### src/rtl/seq_booth_multiplier_pkg.sv
// -----------------------------------------------------------------------------
// cmul_pkg
// Shared definitions for the complex-multiplier datapath: multiplier FSM state
// encoding, the default operand width and the radix-2 Booth operation codes.
// -----------------------------------------------------------------------------
package cmul_pkg;

    // Default operand width of the complex-multiplier datapath.
    localparam int CMUL_WIDTH = 8;

    // Multiplier FSM states. ZERO is only reachable when ZERO_BYPASS_EN is defined.
    typedef enum logic [1:0] {
        IDLE = 2'd0,
        RUN  = 2'd1,
        ZERO = 2'd2
    } mulState_t;

    // Booth operation codes applied to the accumulator.
    localparam logic [1:0] BOOTH_NOP = 2'b00;
    localparam logic [1:0] BOOTH_ADD = 2'b01;
    localparam logic [1:0] BOOTH_SUB = 2'b10;

    // Radix-2 Booth recoding of the pair {q[0], q_m1}.
    function automatic logic [1:0] boothOp(input logic qLsb, input logic qM1);
        logic [1:0] op;
        case ({qLsb, qM1})
            2'b01:   op = BOOTH_ADD;
            2'b10:   op = BOOTH_SUB;
            default: op = BOOTH_NOP;
        endcase
        return op;
    endfunction

endpackage

### src/rtl/seq_booth_multiplier_booth_step.sv
// -----------------------------------------------------------------------------
// booth_step
// One combinational radix-2 Booth iteration: add/subtract/no-op of the
// multiplicand into the accumulator, then arithmetic shift right by one of the
// concatenation {acc, q, qM1}.
// Ports:
//   acc      in  WIDTH+1  current accumulator (signed)
//   m        in  WIDTH+1  sign-extended multiplicand
//   q        in  WIDTH    current multiplier / low product bits
//   qM1      in  1        previously shifted-out multiplier bit
//   accNext  out WIDTH+1  accumulator after the step
//   qNext    out WIDTH    q after the step
//   qM1Next  out 1        qM1 after the step
// -----------------------------------------------------------------------------
module booth_step
    import cmul_pkg::*;
#(
    parameter int WIDTH = CMUL_WIDTH
) (
    input  logic [WIDTH:0]   acc,
    input  logic [WIDTH:0]   m,
    input  logic [WIDTH-1:0] q,
    input  logic             qM1,
    output logic [WIDTH:0]   accNext,
    output logic [WIDTH-1:0] qNext,
    output logic             qM1Next
);

    logic [WIDTH:0]     sum;
    logic [2*WIDTH+1:0] shifted;

    // Booth add/sub/no-op followed by the arithmetic right shift.
    always_comb begin
        sum = acc;
        case (boothOp(q[0], qM1))
            BOOTH_ADD: sum = acc + m;
            BOOTH_SUB: sum = acc - m;
            BOOTH_NOP: sum = acc;
            default:   sum = acc;
        endcase
        // Replicating the accumulator sign bit makes the shift arithmetic;
        // the bit dropped off the bottom of q becomes the new qM1.
        shifted = {sum[WIDTH], sum, q};
        accNext = shifted[2*WIDTH+1:WIDTH+1];
        qNext   = shifted[WIDTH:1];
        qM1Next = shifted[0];
    end

endmodule

### src/rtl/seq_booth_multiplier.sv
// -----------------------------------------------------------------------------
// seq_booth_multiplier
// Sequential signed radix-2 Booth multiplier, one partial-product step per
// clock. Shared multiply unit of the complex-multiplier datapath: start is the
// controller's startMul level, ready is its mulReady.
// Optional feature macro: ZERO_BYPASS_EN -- a zero operand finishes through a
// one-cycle ZERO state instead of WIDTH RUN cycles.
// Ports:
//   clk      in  1        clock, rising edge
//   rst      in  1        asynchronous active-high reset
//   start    in  1        request level, sampled only in IDLE
//   a        in  WIDTH    signed multiplicand, sampled with start
//   b        in  WIDTH    signed multiplier, sampled with start
//   product  out 2*WIDTH  signed a*b, registered, updated only on completion
//   ready    out 1        1 = idle / result valid
// -----------------------------------------------------------------------------
module seq_booth_multiplier
    import cmul_pkg::*;
#(
    parameter int WIDTH = CMUL_WIDTH
) (
    input  logic               clk,
    input  logic               rst,
    input  logic               start,
    input  logic [WIDTH-1:0]   a,
    input  logic [WIDTH-1:0]   b,
    output logic [2*WIDTH-1:0] product,
    output logic               ready
);

    localparam int CNT_W = $clog2(WIDTH + 1);

    mulState_t          state, stateNext;
    logic [WIDTH:0]     acc, accNext;
    logic [WIDTH:0]     m, mNext;
    logic [WIDTH-1:0]   q, qNext;
    logic               qM1, qM1Next;
    logic [CNT_W-1:0]   count, countNext;
    logic [2*WIDTH-1:0] productNext;
    logic               readyNext;

    logic [WIDTH:0]     stepAcc;
    logic [WIDTH-1:0]   stepQ;
    logic               stepQM1;

    booth_step #(.WIDTH(WIDTH)) uStep (
        .acc     (acc),
        .m       (m),
        .q       (q),
        .qM1     (qM1),
        .accNext (stepAcc),
        .qNext   (stepQ),
        .qM1Next (stepQM1)
    );

    // State, datapath and registered outputs; reset discards any operation.
    always_ff @(posedge clk or posedge rst) begin
        if (rst) begin
            state   <= IDLE;
            acc     <= {(WIDTH+1){1'b0}};
            m       <= {(WIDTH+1){1'b0}};
            q       <= {WIDTH{1'b0}};
            qM1     <= 1'b0;
            count   <= {CNT_W{1'b0}};
            product <= {(2*WIDTH){1'b0}};
            ready   <= 1'b1;
        end else begin
            state   <= stateNext;
            acc     <= accNext;
            m       <= mNext;
            q       <= qNext;
            qM1     <= qM1Next;
            count   <= countNext;
            product <= productNext;
            ready   <= readyNext;
        end
    end

    // Next-state, datapath and output decode.
    always_comb begin
        stateNext   = state;
        accNext     = acc;
        mNext       = m;
        qNext       = q;
        qM1Next     = qM1;
        countNext   = count;
        productNext = product;
        case (state)
            IDLE: begin
                if (start) begin
                    mNext     = {a[WIDTH-1], a};
                    accNext   = {(WIDTH+1){1'b0}};
                    qNext     = b;
                    qM1Next   = 1'b0;
                    countNext = CNT_W'(WIDTH - 1);
                    stateNext = RUN;
`ifdef ZERO_BYPASS_EN
                    if ((a == {WIDTH{1'b0}}) || (b == {WIDTH{1'b0}})) begin
                        stateNext = ZERO;
                    end else begin
                        stateNext = RUN;
                    end
`endif
                end else begin
                    stateNext = IDLE;
                end
            end
            RUN: begin
                accNext   = stepAcc;
                qNext     = stepQ;
                qM1Next   = stepQM1;
                countNext = count - CNT_W'(1);
                if (count == {CNT_W{1'b0}}) begin
                    // Last step: the low 2*WIDTH bits of {acc,q} are the exact product.
                    stateNext   = IDLE;
                    productNext = {stepAcc[WIDTH-1:0], stepQ};
                end else begin
                    stateNext = RUN;
                end
            end
            ZERO: begin
                stateNext   = IDLE;
                productNext = {(2*WIDTH){1'b0}};
            end
            default: begin
                stateNext = IDLE;
            end
        endcase
        // Registered ready reflects the state being entered.
        readyNext = (stateNext == IDLE);
    end

endmodule
### config.mk
export PLATFORM = ihp-sg13g2
export DESIGN_NAME = seq_booth_multiplier
export DESIGN_NICKNAME = d
export VERILOG_FILES = /design/src/rtl/seq_booth_multiplier_pkg.sv /design/src/rtl/seq_booth_multiplier_booth_step.sv /design/src/rtl/seq_booth_multiplier.sv
export SDC_FILE = /design/constraint.sdc
export NUM_CORES = 1
export LEC_CHECK = 0
export BUFFER_PORTS_ARGS = -buffer_cell sg13g2_buf_4
export CORE_ASPECT_RATIO = 0.6
export CORE_MARGIN = 18
export CORE_UTILIZATION = 48
export DETAILED_ROUTE_END_ITERATION = 10
export PLACE_DENSITY = 0.67
export SYNTH_ARGS = -nofsm -noshare
export SYNTH_HDL_FRONTEND = slang
export SYNTH_SLANG_ARGS = --single-unit
### constraint.sdc
create_clock -name clk -period 3.95 [get_ports clk]
set_input_delay 0.5925 -clock clk [delete_from_list [all_inputs] [get_ports clk]]
set_output_delay 0.5925 -clock clk [all_outputs]
set_load 0.03 [all_outputs]
# Word-level counts from Yosys, hierarchy flattened
# Index checks and enable logic that the tools add are counted.
[totals] mem_bits_ro=0 in_bits=19 memories=0 latchBits=0 register_bits=49 elab_cells=42 output_inout_bits=17 ramBits=0
[op_classes] shifts=0 n_div=0 addsub=3 order_cmp=0 reduce_logical=8 multipliers=0 n_eq_ne=8 mux=15 bitwise=0
[ops] operator="$pmux W9 S2" count=2
[ops] operator="$pmux W16 S2" count=1
[ops] operator="$mux W16" count=1
[ops] operator="$pmux W8 S2" count=1
[ops] operator="$add A9 B9 Y9" count=1
[ops] operator="$mux W9" count=1
[ops] operator="$sub A9 B9 Y9" count=1
[ops] operator="$mux W8" count=1
[ops] operator="$pmux W2 S2" count=2
[ops] operator="$pmux W4 S2" count=1
[ops] operator="$eq A2 B1 Y1 const B" count=3
[ops] operator="$eq A2 B2 Y1 const B" count=3
[ops] operator="$reduce_and A2 Y1" count=3
[ops] operator="$logic_not A2 Y1" count=2
[ops] operator="$logic_not A4 Y1" count=1
[ops] operator="$mux W4" count=1
[ops] operator="$ne A2 B2 Y1 const B" count=2
[ops] operator="$reduce_bool A2 Y1" count=2
[ops] operator="$sub A4 B1 Y4 const B" count=1
[ops] operator="$mux W1" count=3
[ops] operator="$pmux W1 S2" count=1

# Longest topological paths before layout
# Gate-level depths: netlist of run 1.
[logic_depth] word_depth=6 mapped_depth=11 ltp_nobuf=10

# By module
# From an unflattened synthesis of run 1, not the netlist that was laid out.
[hier_totals] cells_unflattened=266 hier_area_um2=4642.6
[modules_own_cells] mod="seq_booth_multiplier" area_each_um2=3525.0 instances=1 cells_each=154 seq_area_each_um2=2351.5
[modules_own_cells] mod="booth_step" area_each_um2=1117.6 instances=1 cells_each=112 seq_area_each_um2=0.0

# Worst setup path after synthesis of run 1
# OpenSTA, ideal clock, no wires.
[synth_path] path_type="register to register" from="register q[0]" to="register acc[6]" arrival_ns=1.590 required_ns=3.833 period_less_slack_ns=1.707 setup_slack_ns=2.243 n_path_buf=1 setup_ns=0.117 path_stages_with_launch=12 path_cell_list="dfrbpq_1 nor2b_2 buf_8 nor2_2 a221oi_1 o21ai_1 and3_1 a221oi_1 a21oi_2 mux2_1 xor2_1 a21o_1"
[synth_via] elab_chain_len=5 elab_cells_between_ends=7 classes_between="eq/ne: 4; mux: 3"
[synth_rtl] element="from (decl)" line="seq_booth_multiplier.sv:36" rtl="logic [WIDTH-1:0] q, qNext;"
[synth_rtl] element="from (signal assigned)" line="seq_booth_multiplier.sv:62" rtl="q <= {WIDTH{1'b0}};"
[synth_rtl] element="from (signal assigned)" line="seq_booth_multiplier.sv:71" rtl="q <= qNext;"
[synth_rtl] element="$eq A2 B2 Y1 / $eq A2 B1 Y1 (equally long branches)" line="seq_booth_multiplier_pkg.sv:26" rtl="case ({qLsb, qM1})"
[synth_rtl] element="$pmux W2 S2 *" line="seq_booth_multiplier_pkg.sv:26"
[synth_rtl] element="$eq A2 B2 Y1 / $eq A2 B1 Y1 (equally long branches)" line="seq_booth_multiplier_booth_step.sv:35" rtl="case (boothOp(q[0], qM1))"
[synth_rtl] element="$pmux W9 S2 *" line="seq_booth_multiplier_booth_step.sv:35"
[synth_rtl] element="$pmux W9 S2 *" line="seq_booth_multiplier.sv:88" rtl="case (state)"
[synth_rtl] element="to (signal assigned)" line="seq_booth_multiplier.sv:60" rtl="acc <= {(WIDTH+1){1'b0}};"
[synth_rtl] element="to (signal assigned)" line="seq_booth_multiplier.sv:69" rtl="acc <= accNext;"
[synth_rtl] element="to (decl)" line="seq_booth_multiplier.sv:34" rtl="logic [WIDTH:0] acc, accNext;"
# Every way passes the cells marked *; elsewhere a longest branch is shown, timed or not.
# A chain may end at the register's enable or synchronous reset.

# Worst setup path in the final report of run 1
# Ends and elaborated chain as after synthesis.

==> results of run 1 <==
==> worst max-delay path: stages, from the launching register on <==
cell and delay, ps:
sg13g2_dfrbpq_1 250, sg13g2_nor2b_2 210, sg13g2_buf_1 180, sg13g2_nor2_2 50, sg13g2_a221oi_1 370, sg13g2_o21ai_1 130, sg13g2_and3_1 140, sg13g2_a21oi_1 170
sg13g2_a21oi_2 110, sg13g2_mux2_1 160, sg13g2_xor2_1 130, sg13g2_a21o_1 130
==> registers in the layout, indices dropped and copies added (netlist names) <==
register / count
count: 4
state: 1
acc: 8
product: 16
q: 8
qM1: 1
m: 8
ready: 1
==> cell usage after synthesis (all sizes together) <==
master / number / area share
xor2: 6 / 0.019
nor3: 18 / 0.035
nand3: 2 / 0.0039
nand4: 1 / 0.0024
and2: 1 / 0.0020
or2: 3 / 0.0059
nand3b: 2 / 0.0055
a221oi: 4 / 0.013
and3: 2 / 0.0055
inv: 12 / 0.014
mux2: 23 / 0.091
buf: 13 / 0.026
nand2b: 3 / 0.0059
nor2: 21 / 0.034
dfrbpq: 47 / 0.50
a22oi: 3 / 0.0071
a21o: 8 / 0.022
nor4: 2 / 0.0047
o21ai: 26 / 0.051
or3: 2 / 0.0055
xnor2: 12 / 0.038
a21oi: 23 / 0.046
nand2: 22 / 0.035
nor2b: 14 / 0.028
==> final timing paths <==
| kind | endpoint | slack [ps] | cells after the start |
|---|---|---|---|
| max in group asynchronous | product[2]$_DFFE_PP0P_ | 2660 | 5 |
| worst max register to register | acc[6]$_DFFE_PP0P_ | 1800 | 11 |
| worst min-delay path | q[3]$_DFFE_PP0P_ | 290 | 1 |
| worst max-delay path | acc[6]$_DFFE_PP0P_ | 1800 | 11 |
| worst min register to register | q[3]$_DFFE_PP0P_ | 290 | 1 |
| min in group asynchronous | product[8]$_DFFE_PP0P_ | 630 | 2 |
==> logic make-up (layout without fill, tap and decap cells) <==
family / count (synthesis) / count (layout) / synth area share
DFF: 47 / 47 / 0.4996
buffers and inverters: 25 / 80 / 0.04016
AOI/OAI and AO/OA: 64 / 64 / 0.1393
and+or+nand+nor: 93 / 93 / 0.1736
muxes: 23 / 23 / 0.09055
xor gates and xnor gates: 18 / 18 / 0.05669
==> through the flow <==
stage                     hold slack (ps)  cells    util  cell area, µm²
after floorplan                     265.5    270       -            4609
after global placement              275.3    315  0.5695            5164
after detailed placement            278.2    315  0.5695            5164
after CTS                           290.8    325  0.5846            5300
after global routing                310.8    325  0.5846            5300
final                               288.5    325  0.5846            5300
==> metal layers <==
metal	track usage	up-vias	routed length (µm)
Metal5	0	-	0
Metal2	0.1463	933	3912
Metal4	0	0	63
Metal1	-	1074	-
Metal3	0.1150	21	4152
==> cell type report <==
type	instances	area [µm²]	share of cell area
multi-input cells	198	2121	0.4002
flip-flops and latches	47	2302	0.4344
clock buffers	9	130.6	0.02465
repair buffers	58	675.0	0.1274
clock inverters	1	5.443	0.001027
inverters	12	65.32	0.01232
==> summary.txt, run 1 <==
OUTCOME
----------------------------------------------------------------------------------------
Result of the run ......................................................... finished clean

FINISH
----------------------------------------------------------------------------------------
Number of fill cells in the layout ........................................          488
Leading cell types in the layout, fill and taps excluded .................. sg13g2_dfrbpq_1, sg13g2_buf_4, sg13g2_o21ai_1
Fraction of final layout cells with drive strength greater than 1 .........       0.1446
Number of diodes ..........................................................            0
Net total in the final layout .............................................          345
Most common cell after layout, fill and taps aside ........................ sg13g2_dfrbpq_1
Area Growth Syn to Fin ....................................................       15.00%

ROUTE
----------------------------------------------------------------------------------------
DR vias/cell ..............................................................        6.240
DRC Markers ...............................................................            0
Count of routing violations after the opening detailed-route iteration ....          110
Final routed wire length divided by cell count ............................     25.01 µm
Pre-Repair DR Iteration Count .............................................            4
Vias ......................................................................        2,028
Count of antenna-violating nets left after detailed routing ...............            0
Final wirelength ..........................................................      8128 µm

TIMING
----------------------------------------------------------------------------------------
Count of final max-slew check failures ....................................            0
RSZ-0062 raised after global routing ......................................           no
Portion of the clock cycle consumed by the worst path in the final layout .       0.5439
Max transition margin .....................................................       0.8346
Number of hold-slack violations in the final timing report ................            0
Slack of the critical path ................................................      1802 ps
Time the final worst path needs with I/O delays and setup .................      2148 ps
Achievable Freq ...........................................................    465.5 MHz
Max Clock Skew ............................................................     7.387 ps
Number of max-fanout violations in the final report .......................            0
Actual transition at the worst max-transition pin .........................     414.8 ps
Setup Total Neg Slack .....................................................         0 ps
Count of final setup violators ............................................            0

PLACEMENT
----------------------------------------------------------------------------------------
Routability Congestion ....................................................       0.4762
Post-DP HPWL ..............................................................      6355 µm
Port Buffers ..............................................................           35
Setup slack after placement ...............................................      1852 ps

CLOCK TREE
----------------------------------------------------------------------------------------
Number of clock sinks .....................................................           47
Clock slew at reported path FFs ...........................................        50 ps
Clock latency at the later pin of the worst-skew pair .....................       240 ps
Clock tree from TritonCTS .................................................        built
Hold-fix buffers at CTS ...................................................            0
Number of gates given a new drive strength after cts ......................            0
Root Buffer ............................................................... sg13g2_buf_4
Buffer levels on the longest clock path ...................................            2
TritonCTS Buffers .........................................................            9
Setup Fix Bufs, Post-CTS ..................................................            0
Total number of H-tree levels .............................................            3

CRITICAL PATH
----------------------------------------------------------------------------------------
Setup crit start .......................................................... q[0]$_DFFE_PP0P_
Setup Crit Path Kind ...................................................... flop to flop
Crit path required time ...................................................      4060 ps
Launch point of the worst reg-to-reg path ................................. q[0]$_DFFE_PP0P_
Setup crit end kind .......................................................         flop
Arrival time of the worst setup path ......................................      2260 ps
Max FO, Critical Path .....................................................            7
Worst setup SP type .......................................................         flop

WORST HOLD PATH
----------------------------------------------------------------------------------------
HP Class .................................................................. flop to flop
Origin of the worst min-delay path ........................................ state[0]$_DFF_PP0_

GLOBAL ROUTING
----------------------------------------------------------------------------------------
Wire length of the first global-routing pass ..............................    13,480 µm
Largest net degree at the start of global routing .........................            9
Initial antenna violation count ...........................................            0
Aggregate global-route resource usage .....................................      0.06447
Vias in the first global route ............................................        2,175
Global-route congestion overflow total ....................................            0

FLOORPLAN
----------------------------------------------------------------------------------------
Area enclosed by the die boundary .........................................  0.01818 mm²
Io pins ...................................................................           36
Initial Utilization .......................................................       0.5083
Width of the die ..........................................................     162.5 µm
Height of the die .........................................................     111.9 µm
Tapcell Cnt ...............................................................            0
Row Count .................................................................           19
Area of the placeable core ................................................ 0.009067 mm²

SYNTHESIS
----------------------------------------------------------------------------------------
Seq cells post-synth ......................................................           47
Yosys cell types ..........................................................           30
Syn Area/Cell .............................................................    17.07 µm²
YS warnings ...............................................................            1
Syn Nets ..................................................................          289
Sequential area share after synthesis .....................................       0.4996
Number of instances in the synthesized netlist ............................          270
Total standard cell area after synthesis .................................. 0.004609 mm²

FLOW RUN
----------------------------------------------------------------------------------------
Total of max-cap violations ...............................................            0

Power of run 1 is not shown: default switching activity piles up to over one toggle a cycle in this logic, so the estimate is an artifact.
==> run 2: changes to the inputs <==
- ABC_AREA: not set -> 1
- PLACE_DENSITY: 0.67 -> 0.7
- clock period: 3.95 -> 1.9 ns (I/O delays scaled with it)
==> summary.txt, run 2 <==
TIMING
----------------------------------------------------------------------------------------
Time the final worst path needs with I/O delays and setup .................      1764 ps
Setup Total Neg Slack .....................................................         0 ps
Number of hold-slack violations in the final timing report ................            0
Count of final setup violators ............................................            0
Max Clock Skew ............................................................     8.704 ps
Portion of the clock cycle consumed by the worst path in the final layout .       0.9286
Number of max-fanout violations in the final report .......................            0
Actual transition at the worst max-transition pin .........................     288.9 ps
Count of final max-slew check failures ....................................            0
Max transition margin .....................................................       0.8848
Achievable Freq ...........................................................    566.8 MHz

FLOORPLAN
----------------------------------------------------------------------------------------
Row Count .................................................................           18
Io pins ...................................................................           36
Width of the die ..........................................................     157.1 µm
Initial Utilization .......................................................       0.5155
Area enclosed by the die boundary .........................................  0.01708 mm²
Area of the placeable core ................................................ 0.008197 mm²
Tapcell Cnt ...............................................................            0
Height of the die .........................................................     108.7 µm

FINISH
----------------------------------------------------------------------------------------
Fraction of final layout cells with drive strength greater than 1 .........       0.2049
Number of diodes ..........................................................            0
Leading cell types in the layout, fill and taps excluded .................. sg13g2_nand2_1, sg13g2_dfrbpq_1, sg13g2_buf_4
Area Growth Syn to Fin ....................................................       19.71%
Largest register FFs ......................................................           16
Net total in the final layout .............................................          347
Top reg by flops ..........................................................      product
Post-route design area .................................................... 0.005059 mm²
Most common cell after layout, fill and taps aside ........................ sg13g2_nand2_1
Number of fill cells in the layout ........................................          439

SYNTHESIS
----------------------------------------------------------------------------------------
Seq cells post-synth ......................................................           47
Most common cell in the synthesized netlist ............................... sg13g2_nand2_1
Dominant register cell in the synthesized netlist ......................... sg13g2_dfrbpq_1
Syn Nets ..................................................................          277
Syn Area/Cell .............................................................    16.38 µm²
YS warnings ...............................................................            1
Yosys cell types ..........................................................           18
Total standard cell area after synthesis .................................. 0.004226 mm²
Proportion of netlist area held by the largest area contributor ...........       0.5449
Number of instances in the synthesized netlist ............................          258
Biggest area consumer among synthesized cells ............................. sg13g2_dfrbpq_1
Most numerous cell types in the synthesized netlist ....................... sg13g2_nand2_1, sg13g2_dfrbpq_1, sg13g2_nor2_1
Dominant cells by area after synthesis .................................... sg13g2_dfrbpq_1, sg13g2_nand2_1, sg13g2_xnor2_1, sg13g2_o21ai_1, sg13g2_a21oi_1
Sequential area share after synthesis .....................................       0.5449

CRITICAL PATH
----------------------------------------------------------------------------------------
Max FO, Critical Path .....................................................            7
Setup crit end kind .......................................................         flop
Arrival time of the worst setup path ......................................      1890 ps
Largest stage delay on the critical path ..................................       230 ps
Slowest cell on crit path ................................................. sg13g2_dfrbpq_1
Setup Crit Path Kind ...................................................... flop to flop
CP most frequent cell ..................................................... sg13g2_nand2_2
Cell family with most CP delay ............................................ simple AND/OR/NAND/NOR gates
Worst setup SP type .......................................................         flop
Worst Path Buf+Inv ........................................................            0
Crit path required time ...................................................      2020 ps
Worst-path cell chain ..................................................... nand2_2, o21ai_1, and2_2, a21oi_2, o21ai_1, xnor2_1, xor2_1, nand2_2, nand2_2, nand2_2, nand2_1, nand2_2, nand3_1, nand2_1, nand3_1, nand2_1

ROUTE
----------------------------------------------------------------------------------------
Count of routing violations after the opening detailed-route iteration ....           89
Final wirelength ..........................................................      6956 µm
Count of antenna-violating nets left after detailed routing ...............            0
Metal4 wire len ...........................................................        81 µm
Vias ......................................................................        1,792
Highest metal layer with signal wires .....................................       Metal4
Final routed wire length divided by cell count ............................     21.27 µm
DR vias/cell ..............................................................        5.480
Wire length on Metal3 .....................................................      3511 µm
Pre-Repair DR Iteration Count .............................................            4
DRC Markers ...............................................................            0
Length of routed wiring on Metal2 .........................................      3363 µm

PLACEMENT
----------------------------------------------------------------------------------------
Port Buffers ..............................................................           35
Routability Congestion ....................................................       0.4844
Placed cell area .......................................................... 0.004854 mm²
Post-DP HPWL ..............................................................      5562 µm

GLOBAL ROUTING
----------------------------------------------------------------------------------------
Largest net degree at the start of global routing .........................            9
Global-route congestion overflow total ....................................            0
Wire length of the first global-routing pass ..............................    11,430 µm
Vias in the first global route ............................................        1,900
Aggregate global-route resource usage .....................................      0.05902
Initial antenna violation count ...........................................            0

CLOCK TREE
----------------------------------------------------------------------------------------
Clock tree from TritonCTS .................................................        built
TritonCTS Buffers .........................................................            9
Clock latency at the later pin of the worst-skew pair .....................       230 ps
Buffer levels on the longest clock path ...................................            2
Root Buffer ............................................................... sg13g2_buf_4
Number of clock sinks .....................................................           47
Hold-fix buffers at CTS ...................................................            0
Total number of H-tree levels .............................................            3
Clock slew at reported path FFs ...........................................        50 ps

FLOW RUN
----------------------------------------------------------------------------------------
Total of max-cap violations ...............................................            0

WORST HOLD PATH
----------------------------------------------------------------------------------------
HP Class .................................................................. input port to flop

OUTCOME
----------------------------------------------------------------------------------------
Result of the run ......................................................... finished clean

[run 2: area by class of cell]
| class | count | area, µm² | area share |
|---|---|---|---|
| Clock buffer | 9 | 130.6 | 0.02582 |
| Clock inverter | 1 | 5.443 | 0.001076 |
| Inverter | 20 | 125.2 | 0.02475 |
| Multi-Input combinational cell | 184 | 1753 | 0.3465 |
| Sequential cell | 47 | 2308 | 0.4562 |
| Timing Repair Buffer | 66 | 736.6 | 0.1456 |
[run 2: timing repair]
item	in CTS	in global routing
setup buffers	0	8
resized for setup	0	4
setup endpoints to repair	0	2
endpoints found under the hold margin	0	0
[run 2: worst reg2reg max path, stage delays in order, from the launching register on]
cell,delay [ps]
sg13g2_dfrbpq_1,230
sg13g2_nand2_2,120
sg13g2_o21ai_1,90
sg13g2_and2_2,150
sg13g2_a21oi_2,70
sg13g2_o21ai_1,160
sg13g2_xnor2_1,170
sg13g2_xor2_1,180
sg13g2_nand2_2,80
sg13g2_nand2_2,40
sg13g2_nand2_2,50
sg13g2_nand2_1,60
sg13g2_nand2_2,60
sg13g2_nand3_1,40
sg13g2_nand2_1,70
sg13g2_nand3_1,60
sg13g2_nand2_1,50
[run 2: per-layer routing]
metal / GRT usage / up-vias
Metal1: - / 1012
Metal4: 0 / 0
Metal2: 0.1251 / 755
Metal3: 0.1116 / 25
Metal5: 0 / -
[run 2: per-stage QoR]
stage | instances | hold slack (ps) | worst slack [ps] | utilization
floorplan | 258 | 267.9 | 323.5 | -
global placement | 309 | 280.2 | 194.1 | 0.5921
detailed placement | 309 | 284.4 | 135.4 | 0.5921
CTS | 319 | 225.5 | 127.4 | 0.6087
global route | 327 | 214.4 | -32.87 | 0.6171
finish | 327 | 235.5 | 135.6 | 0.6171
[run 2: final timing paths]
| check | startpoint | depth (start not counted) | endpoint | slack [ps] |
|---|---|---|---|---|
| worst max-delay path | q[0]$_DFFE_PP0P_ | 16 | acc[7]$_DFFE_PP0P_ | 140 |
| worst min-delay path | a[3] | 3 | m[3]$_DFFE_PP0P_ | 240 |
| worst max register to register | q[0]$_DFFE_PP0P_ | 16 | acc[7]$_DFFE_PP0P_ | 140 |
| worst min register to register | acc[1]$_DFFE_PP0P_ | 2 | acc[1]$_DFFE_PP0P_ | 290 |
| max in group asynchronous | rst | 4 | product[0]$_DFFE_PP0P_ | 990 |
| min in group asynchronous | rst | 2 | product[6]$_DFFE_PP0P_ | 390 |
[run 2: cells by family (layout without fill, tap and decap cells)]
family,count (synthesis),after routing,share of synthesized area
mux,9,9,0.03864
simple gates,115,115,0.2190
flops,47,47,0.5449
compound gates,40,40,0.08716
xor+xnor,20,20,0.06870
buf+inv,27,96,0.04165
Power of run 2 is left out for the same reason.
==> run 3: changes to the inputs <==
- PLACE_DENSITY: 0.7 -> 0.67
- SETUP_SLACK_MARGIN: not set -> 0.2
- clock period: 1.9 -> 1.86 ns (I/O delays scaled with it)
==> summary.txt, run 3 (synthesis results as in run 2) <==
PLACEMENT
----------------------------------------------------------------------------------------
Port Buffers ..............................................................           35
Post-DP HPWL ..............................................................      5449 µm
Setup slack after placement ...............................................     86.51 ps
Routability Congestion ....................................................       0.4712
Placed cell area .......................................................... 0.004857 mm²

CRITICAL PATH
----------------------------------------------------------------------------------------
Worst setup SP type .......................................................         flop
Max FO, Critical Path .....................................................            2
Crit path required time ...................................................      1980 ps
Setup crit end kind .......................................................         flop
Arrival time of the worst setup path ......................................      1860 ps
Setup Crit Path Kind ...................................................... flop to flop
Setup slack, reg-to-reg ...................................................       120 ps

ROUTE
----------------------------------------------------------------------------------------
Count of routing violations after the opening detailed-route iteration ....           85
Pre-Repair DR Iteration Count .............................................            4
Count of antenna-violating nets left after detailed routing ...............            0
DR vias/cell ..............................................................        5.443
Final routed wire length divided by cell count ............................     20.70 µm
Vias ......................................................................        1,867
Final wirelength ..........................................................      7101 µm
DRC Markers ...............................................................            0

TIMING
----------------------------------------------------------------------------------------
Actual transition at the worst max-transition pin .........................     293.9 ps
Setup Total Neg Slack .....................................................         0 ps
Count of final setup violators ............................................            0
Achievable Freq ...........................................................    574.8 MHz
Count of final max-slew check failures ....................................            0
Max transition margin .....................................................       0.8828
Slack of the critical path ................................................     120.3 ps
Number of hold-slack violations in the final timing report ................            0
Portion of the clock cycle consumed by the worst path in the final layout .       0.9353
Max Clock Skew ............................................................     7.001 ps
RSZ-0062 raised after global routing ......................................          yes
Time the final worst path needs with I/O delays and setup .................      1740 ps
Number of max-fanout violations in the final report .......................            0

FLOORPLAN
----------------------------------------------------------------------------------------
Row Count .................................................................           18
Width of the die ..........................................................     157.1 µm
Area enclosed by the die boundary .........................................  0.01708 mm²
Initial Utilization .......................................................       0.5155
Area of the placeable core ................................................ 0.008197 mm²
Height of the die .........................................................     108.7 µm
Io pins ...................................................................           36
Tapcell Cnt ...............................................................            0

FINISH
----------------------------------------------------------------------------------------
Post-route design area .................................................... 0.005186 mm²
Most common cell after layout, fill and taps aside ........................ sg13g2_nand2_1
Leading cell types in the layout, fill and taps excluded .................. sg13g2_nand2_1, sg13g2_buf_1, sg13g2_buf_4
Top reg by flops ..........................................................      product
Area Growth Syn to Fin ....................................................       22.71%
Largest register FFs ......................................................           16
Net total in the final layout .............................................          363
Number of fill cells in the layout ........................................          416
Fraction of final layout cells with drive strength greater than 1 .........       0.2012
Number of diodes ..........................................................            0

OUTCOME
----------------------------------------------------------------------------------------
Result of the run ......................................................... finished clean

CLOCK TREE
----------------------------------------------------------------------------------------
Clock slew at reported path FFs ...........................................        50 ps
Buffer levels on the longest clock path ...................................            2
Root Buffer ............................................................... sg13g2_buf_4
TritonCTS Buffers .........................................................            9
Clock latency at the later pin of the worst-skew pair .....................       240 ps
Clock tree from TritonCTS .................................................        built
Number of clock sinks .....................................................           47
Hold-fix buffers at CTS ...................................................            0
Total number of H-tree levels .............................................            3

GLOBAL ROUTING
----------------------------------------------------------------------------------------
Wire length of the first global-routing pass ..............................    11,560 µm
Aggregate global-route resource usage .....................................      0.06071
Vias in the first global route ............................................        1,960
Metal4 demand-to-capacity share in global routing .........................            0
Metal2 Usage GRT ..........................................................       0.1186
Initial antenna violation count ...........................................            0
Largest net degree at the start of global routing .........................            9
Global-route congestion overflow total ....................................            0
Most congested layer reported by global routing ...........................       Metal3
Metal3 demand-to-capacity share in global routing .........................       0.1229

WORST HOLD PATH
----------------------------------------------------------------------------------------
HP Class .................................................................. input port to flop

FLOW RUN
----------------------------------------------------------------------------------------
Total of max-cap violations ...............................................            0

[run 3: cell count changes in the layout (fill, tap and decap cells not counted)]
cell | previous run | this run
sg13g2_dfrbpq_1 | 44 | 43
sg13g2_a21oi_2 | 2 | 4
sg13g2_a21oi_1 | 18 | 16
sg13g2_buf_1 | 29 | 46
sg13g2_dfrbpq_2 | 3 | 4
sg13g2_buf_2 | 2 | 1
[run 3: final cells by class]
| class | count | area [µm²] | share of cell area |
|---|---|---|---|
| Sequential cell | 47 | 2310 | 0.4454 |
| Clock inverter | 1 | 5.443 | 0.001050 |
| Timing Repair Buffer | 82 | 851.0 | 0.1641 |
| Clock buffer | 9 | 130.6 | 0.02519 |
| Inverter | 20 | 125.2 | 0.02414 |
| Multi-Input combinational cell | 184 | 1764 | 0.3401 |
[run 3: worst paths after layout]
check	start	end	cells after the start
worst max-delay path	m[1]$_DFFE_PP0P_	product[13]$_DFFE_PP0P_	15
worst min-delay path	a[2]	m[2]$_DFFE_PP0P_	3
worst min register to register	acc[1]$_DFFE_PP0P_	acc[1]$_DFFE_PP0P_	2
min in group asynchronous	rst	m[0]$_DFFE_PP0P_	2
max in group asynchronous	rst	count[2]$_DFFE_PP0P_	4
worst max register to register	m[1]$_DFFE_PP0P_	product[13]$_DFFE_PP0P_	15
[run 3: metrics by stage]
step | cells | hold WS, ps | utilization
floorplan | 258 | 267.9 | -
global placement | 310 | 280.5 | 0.5925
detailed placement | 310 | 285.7 | 0.5925
CTS | 334 | 201.7 | 0.6233
global route | 343 | 190.0 | 0.6326
finish | 343 | 211.1 | 0.6326
[run 3: what timing repair did]
item | CTS | global route
endpoints found under the setup margin | 4 | 10
setup buffers | 14 | 9
pin swaps | 12 | 13
hold endpoints to repair | 0 | 0
resized for setup | 5 | 2
[run 3: critical path: stages, from the launching register on]
cell and delay (ps):
sg13g2_dfrbpq_2 200, sg13g2_inv_4 30, sg13g2_nand2_2 60, sg13g2_o21ai_1 130, sg13g2_and2_2 150, sg13g2_a21oi_2 70
sg13g2_o21ai_1 150, sg13g2_xnor2_1 140, sg13g2_xor2_1 180, sg13g2_buf_1 100, sg13g2_buf_1 60, sg13g2_buf_1 60
sg13g2_xnor2_1 80, sg13g2_nand2_1 60, sg13g2_o21ai_1 80, sg13g2_a21oi_1 90
[run 3: per-layer routing]
| metal | wire length, µm | share of wire | vias up |
|---|---|---|---|
| Metal1 | - | - | 1036 |
| Metal2 | 3223 | 0.45 | 806 |
| Metal3 | 3791 | 0.53 | 25 |
| Metal4 | 87 | 0.012 | 0 |
| Metal5 | 0 | 0 | - |
Power of run 3 is left out for the same reason.
